--- src/rtl/lsu_unit_pkg.sv ---
// Shared load/store definitions: widths, op control bundle, LSU states,
// funct3 encodings and the robid age compare used by all flush logic.
package lsu_unit_pkg;

    localparam int ROB_WIDTH = 4;
    localparam int PRF_WIDTH = 6;

    typedef struct packed {
        logic        mem_read;
        logic        mem_write;
        logic [2:0]  funct3;
        logic [31:0] imm;
    } control_type;

    typedef enum logic [2:0] {
        IDLE,
        WAIT_HEAD,
        REQ,
        RSP,
        DRAIN,
        WB,
        EXC
    } lsu_state_t;

    localparam logic [2:0] F3_LB  = 3'b000;
    localparam logic [2:0] F3_LH  = 3'b001;
    localparam logic [2:0] F3_LW  = 3'b010;
    localparam logic [2:0] F3_LBU = 3'b100;
    localparam logic [2:0] F3_LHU = 3'b101;
    localparam logic [2:0] F3_SB  = 3'b000;
    localparam logic [2:0] F3_SH  = 3'b001;
    localparam logic [2:0] F3_SW  = 3'b010;

    // The MSB is a wrap bit, so a differing MSB inverts the index compare.
    function automatic logic rob_younger(input logic [ROB_WIDTH:0] a,
                                         input logic [ROB_WIDTH:0] f);
        rob_younger = a[ROB_WIDTH] ^ f[ROB_WIDTH] ^
                      (a[ROB_WIDTH-1:0] > f[ROB_WIDTH-1:0]);
    endfunction

endpackage

--- src/rtl/lsu_unit_if.sv ---
// Data memory req/gnt/rvalid bus between the LSU (master) and memory (slave).
interface lsu_unit_if;

    logic        dmem_req;
    logic        dmem_we;
    logic [31:0] dmem_addr;
    logic [31:0] dmem_wdata;
    logic [3:0]  dmem_be;
    logic        dmem_gnt;
    logic        dmem_rvalid;
    logic [31:0] dmem_rdata;

    modport master (
        output dmem_req, dmem_we, dmem_addr, dmem_wdata, dmem_be,
        input  dmem_gnt, dmem_rvalid, dmem_rdata
    );

    modport slave (
        input  dmem_req, dmem_we, dmem_addr, dmem_wdata, dmem_be,
        output dmem_gnt, dmem_rvalid, dmem_rdata
    );

endinterface

--- src/rtl/lsu_unit_align.sv ---
// Byte-lane steering: store enables/data, load extraction and misalignment
// detection from the low address bits and funct3.
module lsu_unit_align
    import lsu_unit_pkg::*;
(
    input  logic [1:0]  addr_lo,
    input  logic [2:0]  funct3,
    input  logic [31:0] rs2,
    input  logic [31:0] rdata,
    output logic [3:0]  be,
    output logic [31:0] wdata,
    output logic [31:0] load_data,
    output logic        misaligned
);

    logic [31:0] shifted;

    // Store encodings share funct3 values with the signed loads.
    always_comb begin
        shifted    = rdata >> {addr_lo, 3'b000};
        wdata      = rs2 << {addr_lo, 3'b000};
        be         = 4'b1111;
        load_data  = shifted;
        misaligned = 1'b0;
        case (funct3)
            F3_LB: begin
                be        = 4'b0001 << addr_lo;
                load_data = {{24{shifted[7]}}, shifted[7:0]};
            end
            F3_LH: begin
                be         = 4'b0011 << addr_lo;
                load_data  = {{16{shifted[15]}}, shifted[15:0]};
                misaligned = addr_lo[0];
            end
            F3_LW: begin
                misaligned = (addr_lo != 2'b00);
            end
            F3_LBU: begin
                be        = 4'b0001 << addr_lo;
                load_data = {24'h000000, shifted[7:0]};
            end
            F3_LHU: begin
                be         = 4'b0011 << addr_lo;
                load_data  = {16'h0000, shifted[15:0]};
                misaligned = addr_lo[0];
            end
            default: ;
        endcase
    end

endmodule

--- src/rtl/lsu_unit.sv ---
// Single-op load/store unit on int2: loads issue speculatively, stores wait
// for the ROB head, flushes kill younger work and drain orphaned responses.
module lsu_unit
    import lsu_unit_pkg::*;
(
    input  logic                 clk,
    input  logic                 reset_n,
    input  logic                 flush_valid,
    input  logic [ROB_WIDTH:0]   flush_robid,
    input  logic [ROB_WIDTH:0]   rob_head_robid,
    input  logic                 int2_valid,
    input  logic [31:0]          int2_pc,
    input  control_type          int2_control,
    input  logic [31:0]          int2_rs1,
    input  logic [31:0]          int2_rs2,
    input  logic [PRF_WIDTH-1:0] int2_T,
    input  logic [ROB_WIDTH:0]   int2_robid,
    output logic                 mem_issue_stall,
    lsu_unit_if.master           dmem,
    output logic                 wb_valid,
    output logic                 wb_we,
    output logic [PRF_WIDTH-1:0] wb_T,
    output logic [31:0]          wb_data,
    output logic [ROB_WIDTH:0]   wb_robid,
    output logic                 wb_exc,
    output logic [31:0]          wb_pc
);

    lsu_state_t           state_q, state_d;
    logic [ROB_WIDTH:0]   robid_q, robid_d;
    logic [PRF_WIDTH-1:0] t_q, t_d;
    logic [31:0]          pc_q, pc_d;
    logic [2:0]           funct3_q, funct3_d;
    logic                 write_q, write_d;
    logic [31:0]          addr_q, addr_d;
    logic [31:0]          rs2_q, rs2_d;
    logic [31:0]          rdata_q, rdata_d;

    logic [31:0] new_addr;
    logic [1:0]  align_addr;
    logic [2:0]  align_f3;
    logic [3:0]  align_be;
    logic [31:0] align_wdata;
    logic [31:0] align_load;
    logic        align_misaligned;
    logic        kill;
    logic        req_active;
    logic        wb_active;

    lsu_unit_align u_align (
        .addr_lo    (align_addr),
        .funct3     (align_f3),
        .rs2        (rs2_q),
        .rdata      (dmem.dmem_rdata),
        .be         (align_be),
        .wdata      (align_wdata),
        .load_data  (align_load),
        .misaligned (align_misaligned)
    );

    // In IDLE the aligner checks the incoming op; otherwise it serves the captured one.
    always_comb begin
        new_addr   = int2_rs1 + int2_control.imm;
        align_addr = (state_q == IDLE) ? new_addr[1:0] : addr_q[1:0];
        align_f3   = (state_q == IDLE) ? int2_control.funct3 : funct3_q;
        kill       = flush_valid && rob_younger(robid_q, flush_robid);
    end

    always_comb begin
        state_d  = state_q;
        robid_d  = robid_q;
        t_d      = t_q;
        pc_d     = pc_q;
        funct3_d = funct3_q;
        write_d  = write_q;
        addr_d   = addr_q;
        rs2_d    = rs2_q;
        rdata_d  = rdata_q;
        case (state_q)
            IDLE: begin
                if (int2_valid && !flush_valid) begin
                    robid_d  = int2_robid;
                    t_d      = int2_T;
                    pc_d     = int2_pc;
                    funct3_d = int2_control.funct3;
                    write_d  = int2_control.mem_write && !int2_control.mem_read;
                    addr_d   = new_addr;
                    rs2_d    = int2_rs2;
                    if (align_misaligned)
                        state_d = EXC;
                    else if (write_d)
                        state_d = WAIT_HEAD;
                    else
                        state_d = REQ;
                end
            end
            WAIT_HEAD: begin
                if (kill)
                    state_d = IDLE;
                else if (rob_head_robid == robid_q)
                    state_d = REQ;
            end
            REQ: begin
                if (dmem.dmem_gnt) begin
                    if (write_q)
                        state_d = WB;
                    else
                        state_d = kill ? DRAIN : RSP;
                end else if (kill) begin
                    state_d = IDLE;
                end
            end
            RSP: begin
                if (dmem.dmem_rvalid) begin
                    rdata_d = align_load;
                    state_d = kill ? IDLE : WB;
                end else if (kill) begin
                    state_d = DRAIN;
                end
            end
            DRAIN: begin
                if (dmem.dmem_rvalid)
                    state_d = IDLE;
            end
            WB, EXC: begin
                state_d = IDLE;
            end
            default: state_d = IDLE;
        endcase
    end

    always_ff @(posedge clk) begin
        if (!reset_n) begin
            state_q  <= IDLE;
            robid_q  <= '0;
            t_q      <= '0;
            pc_q     <= '0;
            funct3_q <= '0;
            write_q  <= 1'b0;
            addr_q   <= '0;
            rs2_q    <= '0;
            rdata_q  <= '0;
        end else begin
            state_q  <= state_d;
            robid_q  <= robid_d;
            t_q      <= t_d;
            pc_q     <= pc_d;
            funct3_q <= funct3_d;
            write_q  <= write_d;
            addr_q   <= addr_d;
            rs2_q    <= rs2_d;
            rdata_q  <= rdata_d;
        end
    end

    // A store in WB has already been granted at the head and is never killed.
    always_comb begin
        req_active = (state_q == REQ);
        wb_active  = ((state_q == WB) || (state_q == EXC)) &&
                     !(kill && !(state_q == WB && write_q));
    end

    assign mem_issue_stall = (state_q != IDLE);

    assign dmem.dmem_req   = req_active;
    assign dmem.dmem_we    = req_active && write_q;
    assign dmem.dmem_addr  = req_active ? {addr_q[31:2], 2'b00} : 32'h0;
    assign dmem.dmem_be    = req_active ? align_be : 4'h0;
    assign dmem.dmem_wdata = req_active ? align_wdata : 32'h0;

    assign wb_valid = wb_active;
    assign wb_we    = wb_active && (state_q == WB) && !write_q;
    assign wb_exc   = wb_active && (state_q == EXC);
    assign wb_T     = wb_active ? t_q : '0;
    assign wb_robid = wb_active ? robid_q : '0;
    assign wb_pc    = wb_active ? pc_q : 32'h0;
    assign wb_data  = wb_we ? rdata_q : 32'h0;

endmodule

--- src/flat_wrapper.sv ---
// flat-port wrapper written by rule: the top's interface ports become plain ports
module lsu_unit_flat import lsu_unit_pkg::*;
  (clk, reset_n, flush_valid, flush_robid, rob_head_robid, int2_valid, int2_pc, int2_control, int2_rs1, int2_rs2, int2_T, int2_robid, mem_issue_stall, wb_valid, wb_we, wb_T, wb_data, wb_robid, wb_exc, wb_pc, dmem_dmem_req, dmem_dmem_we, dmem_dmem_addr, dmem_dmem_wdata, dmem_dmem_be, dmem_dmem_gnt, dmem_dmem_rvalid, dmem_dmem_rdata);
  lsu_unit_if dmem_i ();
  input  logic clk;
  input  logic reset_n;
  input  logic flush_valid;
  input  logic [ROB_WIDTH:0] flush_robid;
  input  logic [ROB_WIDTH:0] rob_head_robid;
  input  logic int2_valid;
  input  logic [31:0] int2_pc;
  input  control_type int2_control;
  input  logic [31:0] int2_rs1;
  input  logic [31:0] int2_rs2;
  input  logic [PRF_WIDTH-1:0] int2_T;
  input  logic [ROB_WIDTH:0] int2_robid;
  output logic mem_issue_stall;
  output logic wb_valid;
  output logic wb_we;
  output logic [PRF_WIDTH-1:0] wb_T;
  output logic [31:0] wb_data;
  output logic [ROB_WIDTH:0] wb_robid;
  output logic wb_exc;
  output logic [31:0] wb_pc;
  output wire logic [$bits(dmem_i.dmem_req)-1:0] dmem_dmem_req;
  output wire logic [$bits(dmem_i.dmem_we)-1:0] dmem_dmem_we;
  output wire logic [$bits(dmem_i.dmem_addr)-1:0] dmem_dmem_addr;
  output wire logic [$bits(dmem_i.dmem_wdata)-1:0] dmem_dmem_wdata;
  output wire logic [$bits(dmem_i.dmem_be)-1:0] dmem_dmem_be;
  input wire logic [$bits(dmem_i.dmem_gnt)-1:0] dmem_dmem_gnt;
  input wire logic [$bits(dmem_i.dmem_rvalid)-1:0] dmem_dmem_rvalid;
  input wire logic [$bits(dmem_i.dmem_rdata)-1:0] dmem_dmem_rdata;
  assign dmem_dmem_req = dmem_i.dmem_req;
  assign dmem_dmem_we = dmem_i.dmem_we;
  assign dmem_dmem_addr = dmem_i.dmem_addr;
  assign dmem_dmem_wdata = dmem_i.dmem_wdata;
  assign dmem_dmem_be = dmem_i.dmem_be;
  assign dmem_i.dmem_gnt = dmem_dmem_gnt;
  assign dmem_i.dmem_rvalid = dmem_dmem_rvalid;
  assign dmem_i.dmem_rdata = dmem_dmem_rdata;
  lsu_unit u_core (.clk(clk), .reset_n(reset_n), .flush_valid(flush_valid), .flush_robid(flush_robid), .rob_head_robid(rob_head_robid), .int2_valid(int2_valid), .int2_pc(int2_pc), .int2_control(int2_control), .int2_rs1(int2_rs1), .int2_rs2(int2_rs2), .int2_T(int2_T), .int2_robid(int2_robid), .mem_issue_stall(mem_issue_stall), .dmem(dmem_i), .wb_valid(wb_valid), .wb_we(wb_we), .wb_T(wb_T), .wb_data(wb_data), .wb_robid(wb_robid), .wb_exc(wb_exc), .wb_pc(wb_pc));
endmodule
--- config.mk ---
export PLATFORM = asap7
export DESIGN_NAME = lsu_unit_flat
export DESIGN_NICKNAME = d
export VERILOG_FILES = /design/src/rtl/lsu_unit_pkg.sv /design/src/rtl/lsu_unit_if.sv /design/src/rtl/lsu_unit_align.sv /design/src/rtl/lsu_unit.sv /design/src/flat_wrapper.sv
export SDC_FILE = /design/constraint.sdc
export NUM_CORES = 1
export LEC_CHECK = 0
export BUFFER_PORTS_ARGS = -buffer_cell BUFx2_ASAP7_75t_R
export CAP_MARGIN = 40
export CORE_ASPECT_RATIO = 0.9
export CORE_MARGIN = 1.5
export CORE_UTILIZATION = 50
export CORNER = WC
export CTS_CLUSTER_SIZE = 28
export DETAILED_ROUTE_END_ITERATION = 10
export GPL_TIMING_DRIVEN = 0
export PLACE_DENSITY = 0.77
export SLEW_MARGIN = 20
export SYNTH_ARGS = -nofsm -noshare
export SYNTH_HDL_FRONTEND = slang
export SYNTH_SLANG_ARGS = --single-unit
--- constraint.sdc ---
# times in ps, capacitances in fF
create_clock -name clk -period 1270 [get_ports clk]
set_clock_uncertainty 15 [all_clocks]
set_input_delay 254 -clock clk [delete_from_list [all_inputs] [get_ports clk]]
set_output_delay 254 -clock clk [all_outputs]
set_load 0.5 [all_outputs]
# Yosys cells after proc, flatten, opt, wreduce, memory -nomap -nowiden
# Cells that the tools add are included.
[word_totals]
word_cells = 84
output_inout_bits = 149
reg_bits = 146
inputBits = 192
[classes]
bitwise_logic = 2
order_cmp = 1
add_sub_neg = 1
muxes = 26
eq_ne = 16
reduce_logical = 25
shift = 4
[op_table]
columns = ["operator", "n"]
rows = [
  ["$mux 32", 4],
  ["$pmux 32 s4", 1],
  ["$mux 3", 13],
  ["$add 32x32->32", 1],
  ["$shl 32x5->32", 1],
  ["$shr 32x5->32", 1],
  ["$eq 3x3->1 const B", 5],
  ["$pmux 3 s5", 1],
  ["$logic_and 1x1->1", 10],
  ["$eq 3x2->1 const B", 3],
  ["$pmux 4 s2", 1],
  ["$eq 3x1->1 const B", 2],
  ["$logic_not 3->1", 2],
  ["$mux 6", 1],
  ["$ne 3x2->1 const B", 2],
  ["$eq 5x5->1", 1],
  ["$logic_not 1->1", 5],
  ["$mux 5", 1],
  ["$reduce_and 5->1", 1],
  ["$gt 4x4->1", 1],
  ["$mux 2", 2],
  ["$mux 4", 1],
  ["$ne 2x2->1 const B", 2],
  ["$reduce_and 2->1", 2],
  ["other kinds (9)", 11],
]

# Depth between registers and ports, before layout
# Gate-level depths: netlist (run 1).
[logic_depth]
depth_word = 9
mapped_depth = 12

# Modules after synthesis
# A second synthesis (run 1) with hierarchy kept.
[unflattened]
hier_cells = 1453
area_unflattened_um2 = 168.020
[by_module_without_submodules]
columns = ["mod", "n_inst", "cells_each", "area_each_um2"]
rows = [
  ["lsu_unit", 1, 1210, 145.436],
  ["lsu_unit_align", 1, 243, 22.584],
]

# Worst setup path before layout (run 1)
# OpenSTA, ideal clock, no wires.
[synth_timing]
kind = "input to output"
startpoint = "input port int2_control[0] (netlist name)"
endpoint = "output port dmem_dmem_wdata[16]"
setup_slack_ps = 324.7
t_arrival_ps = 676.3
n_path_buf = 2
path_stages = 9
path_cell_list = "AND2x2 -> FAx1 -> AND4x1 -> AO21x1 -> BUFx2 -> BUFx2 -> NAND2x2 -> OAI22x1 -> AND2x2"
[synth_via]
elab_chain_cells = 4
[synth_lines]
columns = ["item", "line_no", "source"]
rows = [
  ["start, declared", "flat_wrapper.sv:12", "input control_type int2_control;"],
  ["$add 32x32->32", "lsu_unit.sv:63", "new_addr = int2_rs1 + int2_control.imm;"],
  ["$mux 2", "lsu_unit.sv:64", "align_addr = (state_q == IDLE) ? new_addr[1:0] : addr_q[1:0];"],
  ["$shl 32x5->32", "lsu_unit_align.sv:21", "wdata = rs2 << {addr_lo, 3'b000};"],
  ["$mux 32", "lsu_unit.sv:169", "assign dmem.dmem_wdata = req_active ? align_wdata : 32'h0;"],
  ["end, declared", "flat_wrapper.sv:28", "output wire logic [$bits(dmem_i.dmem_wdata)-1:0] dmem_dmem_wdata;"],
]
# Every way passes these cells.

# Worst setup path after layout (run 1)
[layout_timing]
startpoint = "input port int2_control[0] (netlist name)"
endpoint = "output port dmem_dmem_wdata[23]"
# The elaborated chain is that of the path after synthesis.

==> results of run 1 <==
report_power, final:
part | switching (mW) | internal, mW | total, mW
clock network | 0.0412 | 0.0561 | 0.0974
logic | 0.209 | 0.213 | 0.424
registers | 0.0175 | 0.143 | 0.161
total | 0.267 | 0.412 | 0.682
sequential cells by signal, summed over array words and instances (netlist names):
register / flops
u_core.addr_q: 32
u_core.funct3_q: 3
u_core.pc_q: 32
u_core.rdata_q: 32
u_core.robid_q: 5
u_core.rs2_q: 32
u_core.state_q: 3
u_core.t_q: 6
u_core.write_q: 1
metrics by stage:
step           utilization  cell area, µm²  total power [mW]  instances
6_report             0.607             197             0.682       1874
3_3_place_gp         0.593             192             0.581       1846
2_1_floorplan            -             164             0.511       1383
3_5_place_dp         0.593             192             0.584       1846
5_1_grt              0.607             197             0.705       1874
4_1_cts              0.607             197             0.679       1874
final cells by class:
class / count / area, µm² / area share
tap: 126 / 3.67 / 0.0187
sequential: 146 / 42.6 / 0.216
tie: 2 / 0.0875 / 0.000444
buffer: 218 / 17.1 / 0.0870
clock inverter: 3 / 0.248 / 0.00126
timing repair buffer: 337 / 24.6 / 0.125
inverter: 34 / 1.52 / 0.00770
multi-input combinational: 983 / 103 / 0.521
clock buffer: 25 / 4.43 / 0.0225
worst max-delay path, stage by stage:
cell	delay [ps]
BUFx2	30
AND2x2	35
FAx1	123
AND4x1	62
AO21x1	69
BUFx2	67
BUFx2	61
NAND2x2	61
OAI22x1	32
AND2x2	36
BUFx2	28
layout by cell type, fill, tap and decap left out, types with 4 or more instances in the layout:
cell type	synthesis	layout
OAI22x1	8	8
OR3x1	13	13
NAND2x1	145	145
AOI21x1	21	21
BUFx2	197	537
BUFx10	0	19
OR5x1	4	4
OR2x2	19	19
AO31x2	6	6
BUFx3	7	7
AO221x1	17	17
NOR2x1	121	121
XNOR2x2	17	17
AND3x1	79	79
AO21x1	99	99
BUFx6f	13	13
OA21x2	14	14
XOR2x2	41	41
AND2x2	128	128
MAJx2	26	26
OR4x1	4	4
AOI211x1	9	9
DFFHQNx1	146	146
AND4x1	18	18
AO32x1	9	9
AO22x1	10	10
OA211x2	148	148
OAI21x1	6	6
INVx1	33	33
per-layer routing:
metal,up-vias,GRT usage,wire [µm]
M2,7365,0.268,1660
M5,0,0.0581,354
M4,272,0.0430,542
M3,1063,0.238,2130
M7,-,0,0
M1,5402,-,-
M6,0,0,0
path summary, 6_finish.rpt:
kind	depth (start not counted)	start	end	slack, ps
max	11	int2_control[0]	dmem_dmem_wdata[23]	136
min	2	u_core.addr_q[18]$_SDFFE_PN0P_	u_core.addr_q[18]$_SDFFE_PN0P_	87
max reg2reg	10	u_core.state_q[1]$_SDFFE_PN0P_	u_core.rdata_q[24]$_SDFFE_PN0P_	681
min reg2reg	2	u_core.addr_q[18]$_SDFFE_PN0P_	u_core.addr_q[18]$_SDFFE_PN0P_	87
cells by family after synthesis:
group | share of synthesized area
simple gates | 0.296
other cells | 0.000267
xor+xnor | 0.0567
flops | 0.260
fa+ha+maj | 0.0221
compound gates | 0.251
buf+inv | 0.114
==> impl_metrics.ini, run 1 <==
[worst_setup_path]
crit_fanout = 10
path_class = in -> out
startpoint_type = input pin
end_kind = output port
worst-endpoint-arrival_ps = 865
crit_required_ps = 1001

[floorplanning]
die-area_um2 = 446
core_area_um2 = 324
rows = 63
io_pins = 341
start_util = 0.506
die_w_um = 22.1
die_h_um = 20.2

[clock_tree]
post_cts.repair.setup_buffers = 0
clkSinkCount = 146
path_clk_slew_ps = 23
clock-root-buffer = BUFx4
cts_tree = built
post_cts_resized = 0
clock_latency_ps = 132
h-tree-depth = 4
clock_path_buffers = 2
holdBufCountCts = 0
cts_buffers = 17

[logic_synthesis]
synthTopCellsByCount = 197 x BUFx2, 148 x OA211x2, 146 x DFFHQNx1, 145 x NAND2x1, 128 x AND2x2
synthArstFlopShare = 0
yosysMostFrequentCell = BUFx2
synth.largest_area_cell = DFFHQNx1
yosys_warnings = 1
synth_ff_type = DFFHQNx1
ys_ff_latch = 146
syn_area_um2 = 164
postSynthAreaPerCell_um2 = 0.119
synthTopCellsByArea = DFFHQNx1 26%, OA211x2 11%, BUFx2 8.8%
ys_types = 44
synthCells = 1382
synth.top_cell.area_share = 0.260
ys_seq_area_frac = 0.260

[timing]
max_clock_freq_mhz = 882
fin_ws_ps = 136
final_hold_viol_count = 0
fin_crit_sh = 0.893
setup_tns_ps = 0
hold_ws_ps = 87.4
tightest_slew_ps = 149
rsz0062_at_grt = no
relSlewSlack = 0.536
period_needed_ps = 1134
drv_slew = 0
setup_viol = 0

[job]
drv_cap = 0

[final_layout]
syn2layout_area_growth_pct = 20.1
antenna_cells = 0
drive_gt1_frac = 0.568
fillers = 1833
fin_nets = 1932

[place]
port_buffers = 337
gp_congestion = 0.614
pre_cts_slack_ps = 147
place_hpwl_um = 3820

[drt]
dr.pass1.iters = 6
vias = 14100
avgRoutedWirePerCell_um = 2.50
drc = 0
routed_via_density = 7.53
drt_iter0_drc = 354
postRouteAntennaNets = 0
drt-total-wl_um = 4690

[global_routing]
overflow = 0
grt_max_degree = 17
grt_pass1_vias = 13100
grt_first_pass_wirelength_um = 6980
track_usage = 0.124

[outcome]
status = complete, no violations

[pwr]
irDropWorstVdd_mv = 2.15
leakage_nw = 2700
p_per_area_nw_per_um2 = 3460

[worst_hold_path]
hp-class = reg -> reg
Power figures use the tool's default switching activity.
==> run 2, diff against run 1 <==
--- a/config.mk
+++ b/config.mk
@@ -18,4 +18,6 @@
 export SLEW_MARGIN = 20
 export SYNTH_ARGS = -nofsm -noshare
 export SYNTH_HDL_FRONTEND = slang
+export SYNTH_HIERARCHICAL = 1
+export SYNTH_MINIMUM_KEEP_SIZE = 0
 export SYNTH_SLANG_ARGS = --single-unit
==> impl_metrics.ini, run 2 <==
[logic_synthesis]
synth_xor_area_frac = 0.0535
yosys.area_share.simple = 0.299
synth.largest_area_cell = DFFHQNx1
ys_ff_latch = 146
syn_area_um2 = 168
yosys_warnings = 34
synth_compound_area_frac = 0.253
synth_ff_type = DFFHQNx1
ys_types = 48
synthTopCellsByArea = DFFHQNx1 25%, AND2x2 10%, OA211x2 9.9%
synth.top_cell.area_share = 0.253
synthArstFlopShare = 0
postSynthAreaPerCell_um2 = 0.116
synthTopCellsByCount = 201 x BUFx2, 193 x AND2x2, 146 x DFFHQNx1, 143 x OA211x2, 126 x AO21x1
yosysMostFrequentCell = BUFx2
synthCells = 1453
synth_comb_area_leader = simple AND/OR/NAND/NOR gates
ys_seq_area_frac = 0.253
synth_adder_area_share = 0.0223

[worst_setup_path]
worst-endpoint-arrival_ps = 758
crit_fanout = 10
crit_required_ps = 1001
crit_path_cell_trace = BUFx2, AND2x2, FAx1, INVx1, OA21x2, BUFx6f, INVx2, BUFx2, AO21x1, AND2x2, AO21x1, AND2x2, BUFx2
cp_slowest_cell = FAx1
cpLargestDelayFamily = buffers and inverters
startpoint_type = input pin
cpPeakStageDelay_ps = 84
path_class = in -> out
end_kind = output port
critPathBufInv = 6
reg2reg_slack_ps = 525

[clock_tree]
clock_latency_ps = 124
cts_buffers = 17
h-tree-depth = 4
path_clk_slew_ps = 26
clock-root-buffer = BUFx4
post_cts_resized = 0
post_cts.repair.setup_buffers = 0
holdBufCountCts = 0
clkSinkCount = 146
cts_tree = built
clock_path_buffers = 2

[timing]
final_hold_viol_count = 0
setup_viol = 0
hold_ws_ps = 87.5
rsz0062_at_grt = no
max_clock_freq_mhz = 974
fin_crit_sh = 0.808
relSlewSlack = 0.621
drv_slew = 0
tightest_slew_ps = 121
setup_tns_ps = 0
period_needed_ps = 1027

[drt]
drt_iter0_drc = 321
avgRoutedWirePerCell_um = 2.36
drt-total-wl_um = 4590
m4_length_um = 440
wl_m3_um = 2030
wl_m2_um = 1770
drc = 0
postRouteAntennaNets = 0
dr.pass1.iters = 4
routed_via_density = 7.34
vias = 14300

[worst_hold_path]
hp-class = reg -> reg

[global_routing]
grt_first_pass_wirelength_um = 6890
overflow = 0
grt_max_degree = 17
track_usage = 0.117
grt_pass1_vias = 13100

[pwr]
p_per_area_nw_per_um2 = 2900
power_mw = 0.585
leakage_nw = 2880
irDropWorstVdd_mv = 1.55

[floorplanning]
die_w_um = 22.3
die_h_um = 20.4
start_util = 0.512
core_area_um2 = 328
die-area_um2 = 455
io_pins = 341
rows = 63

[final_layout]
final_util = 0.616
fillers = 1885
final_cells = 1947
ff_latch_area_um2 = 42.6
antenna_cells = 0
fin_nets = 2002
layout_commonest_cell = BUFx2
multi_input_area_um2 = 105
syn2layout_area_growth_pct = 20.3
final_cell_mix = 538 x BUFx2, 193 x AND2x2, 146 x DFFHQNx1, 143 x OA211x2, 126 x AO21x1
drive_gt1_frac = 0.601

[place]
port_buffers = 336
dpl.cell_count = 1916
gp_congestion = 0.582
place_hpwl_um = 3740

[outcome]
status = complete, no violations

[job]
drv_cap = 0
[run 2: changes by cell type after synthesis, moves of 9 or more]
cell	change
AND2x2	+65
AND3x1	-40
NAND2x1	-34
OR2x2	+31
AO21x1	+27
INVx1	+26
AO221x1	+14
OR3x1	+11
NOR2x1	-9
[run 2: logic make-up (layout without fill, tap and decap cells)]
logic type	count (synthesis)	in the layout
buffers and inverters	282	649
AOI/OAI and AO/OA	376	376
and+or+nand+nor	564	564
DFF	146	146
other	1	2
adders and majority gates	28	28
xor gates and xnor gates	56	56
[run 2: report_power, final]
part,switching [mW],total (mW),internal (mW)
Clock,0.0476,0.108,0.0606
Combinational,0.149,0.315,0.164
Sequential,0.0153,0.162,0.146
[run 2: worst paths after layout]
path	start	to	depth (start not counted)
min	u_core/addr_q[13]$_SDFFE_PN0P_	u_core/addr_q[13]$_SDFFE_PN0P_	2
max	int2_control[0]	dmem_dmem_wdata[24]	13
min reg2reg	u_core/addr_q[13]$_SDFFE_PN0P_	u_core/addr_q[13]$_SDFFE_PN0P_	2
max reg2reg	u_core/state_q[2]$_SDFFE_PN0P_	u_core/state_q[1]$_SDFFE_PN0P_	13
[run 2: final cells by class]
type | instances | area share
multi-input cells | 1024 | 0.521
plain buffers | 220 | 0.0855
inverters | 62 | 0.0136
clock buffers | 20 | 0.0214
repair buffers | 336 | 0.121
clock inverters | 11 | 0.00750
well taps | 126 | 0.0182
flip-flops and latches | 146 | 0.211
tie cells | 2 | 0.000433
[run 2: stage by stage]
step	worst slack [ps]	cell area, µm²
after detailed placement	233	196
final	243	202
after floorplan	372	168
after global routing	214	202
after global placement	236	196
after CTS	233	202
[run 2: routing by layer]
layer	vias to the layer above	track usage	part of all wire
M2	7484	0.271	0.39
M7	-	0	0
M5	0	0.0481	0.075
M1	5576	-	-
M3	979	0.223	0.44
M6	0	0	0
M4	253	0.0298	0.096
[run 2: tightest hold or removal path: cells and delay by family (launching register included)]
kind / cells / cell delay, ps
flops: 1 / 80
compound gates: 2 / 44
==> run 3, diff against run 2 <==
--- a/config.mk
+++ b/config.mk
@@ -14,7 +14,7 @@
 export CTS_CLUSTER_SIZE = 28
 export DETAILED_ROUTE_END_ITERATION = 10
 export GPL_TIMING_DRIVEN = 0
-export PLACE_DENSITY = 0.77
+export PLACE_DENSITY = 0.8
 export SLEW_MARGIN = 20
 export SYNTH_ARGS = -nofsm -noshare
 export SYNTH_HDL_FRONTEND = slang
==> constraint.sdc (replaced) <==
# times in ps, capacitances in fF
create_clock -name clk -period 890 [get_ports clk]
set_clock_uncertainty 15 [all_clocks]
set_input_delay 178 -clock clk [delete_from_list [all_inputs] [get_ports clk]]
set_output_delay 178 -clock clk [all_outputs]
set_load 0.5 [all_outputs]
==> impl_metrics.ini, run 3 (synthesis results as in run 2) <==
[outcome]
status = complete, no violations

[floorplanning]
io_pins = 341
die_h_um = 20.4
die-area_um2 = 455
die_w_um = 22.3
start_util = 0.512
rows = 63
core_area_um2 = 328

[drt]
dr.pass1.iters = 4
drt-total-wl_um = 4610
drc = 0
drt_iter0_drc = 345
routed_via_density = 7.35
avgRoutedWirePerCell_um = 2.36
postRouteAntennaNets = 0
vias = 14300

[worst_setup_path]
startpoint_type = input pin
crit_required_ps = 697
worst-endpoint-arrival_ps = 677
path_class = in -> out
reg2regPathDepth = 13
end_kind = output port
r2r_start = u_core/state_q[2]$_SDFFE_PN0P_
crit_fanout = 10
reg2reg_to = u_core/state_q[1]$_SDFFE_PN0P_
reg2reg_slack_ps = 224

[final_layout]
fin_nets = 2003
layout_commonest_cell = BUFx2
final_cell_mix = 535 x BUFx2, 193 x AND2x2, 146 x DFFHQNx1, 143 x OA211x2, 126 x AO21x1
final_util = 0.621
drive_gt1_frac = 0.603
syn2layout_area_growth_pct = 21.1
antenna_cells = 0

[global_routing]
grt_first_pass_wirelength_um = 6870
grt_max_degree = 17
overflow = 0
grt_pass1_vias = 13100
track_usage = 0.118

[worst_hold_path]
holdPathEnd = u_core/addr_q[19]$_SDFFE_PN0P_
hp-class = reg -> reg
hp-start = u_core/addr_q[19]$_SDFFE_PN0P_
whs_path_depth = 2

[clock_tree]
path_clk_slew_ps = 29
cts_buffers = 17
clock_latency_ps = 124
clkSinkCount = 146
clock-root-buffer = BUFx4
holdBufCountCts = 0
h-tree-depth = 4
clock_path_buffers = 2
cts_tree = built

[pwr]
leakage_nw = 2900
power_frac_comb = 0.532
power.net_switching_mw = 0.305
p_per_area_nw_per_um2 = 4180
cell_internal_pwr_mw = 0.544
clock_power_share = 0.198
power_mw = 0.852
seqPwrFrac = 0.270
irDropWorstVdd_mv = 2.63
p_sw_frac = 0.358

[timing]
relSlewSlack = 0.636
fin_ws_ps = 20.2
period_needed_ps = 870
drv_slew = 0
final_hold_viol_count = 0
rsz0062_at_grt = no
setup_tns_ps = 0
tightest_slew_ps = 116
fin_crit_sh = 0.977
setup_viol = 0
max_clock_freq_mhz = 1150

[place]
place_hpwl_um = 3740
gp_congestion = 0.585
pre_cts_slack_ps = 2.80
port_buffers = 336

[job]
drv_cap = 0
## run 3: worst max-delay path by stage
stage | startpoint | end | slack, ps
floorplan | int2_control[0] | dmem_dmem_wdata[24] | 144
global placement | int2_control[0] | dmem_dmem_wdata[24] | 4
detailed placement | int2_control[0] | dmem_dmem_wdata[24] | 3
CTS | int2_control[0] | dmem_dmem_wdata[24] | 4
global route | int2_control[0] | dmem_dmem_wdata[24] | 0.6
finish | int2_control[0] | dmem_dmem_wdata[24] | 20
## run 3: layout make-up
type	instances	area [µm²]
Fill cell	1859	124
Multi-Input combinational cell	1024	105
Sequential cell	146	42.6
Timing Repair Buffer	339	24.7
Buffer	218	17.2
Clock buffer	24	5.15
Tap cell	126	3.67
Inverter	62	2.78
Clock inverter	8	1.88
Tie cell	2	0.0875
## run 3: timing repair
item                       in CTS  in global routing
resized for setup               2                  8
setup endpoints to repair      36                 34
setup buffers                   3                  0
pin swaps                       0                  1
## run 3: metrics by stage
stage | instance area [µm²] | hold WS (ps) | instances
floorplan | 168 | 83.3 | 1454
global placement | 196 | 85.9 | 1916
detailed placement | 196 | 87.0 | 1916
CTS | 204 | 87.7 | 1951
global route | 204 | 90.9 | 1949
finish | 204 | 87.3 | 1949
## run 3: worst max-delay path: stages
cell and delay, ps:
BUFx2 28, AND2x2 35, FAx1 85, INVx1 33, OA21x2 43, BUFx6f 33, BUFx3 43, AND2x2 37
AO21x1 34, AND2x2 31, AO21x1 35, AND2x2 31, BUFx2 28
## run 3: per-layer routing
metal | share of wire | track usage | vias up | wire length (µm)
M7 | 0 | 0 | - | 0
M6 | 0 | 0 | 0 | 0
M5 | 0.075 | 0.0494 | 0 | 346
M4 | 0.11 | 0.0364 | 243 | 485
M3 | 0.44 | 0.225 | 1077 | 2040
M2 | 0.38 | 0.265 | 7428 | 1740
M1 | - | - | 5578 | -
## run 3: power groups by stage
stage	sequential (mW)	clock (mW)	combinational, mW
5_1_grt	0.232	0.175	0.472
6_report	0.230	0.168	0.453
4_1_cts	0.230	0.169	0.449
3_3_place_gp	0.236	0	0.441
3_5_place_dp	0.236	0	0.445
2_1_floorplan	0.234	0	0.371
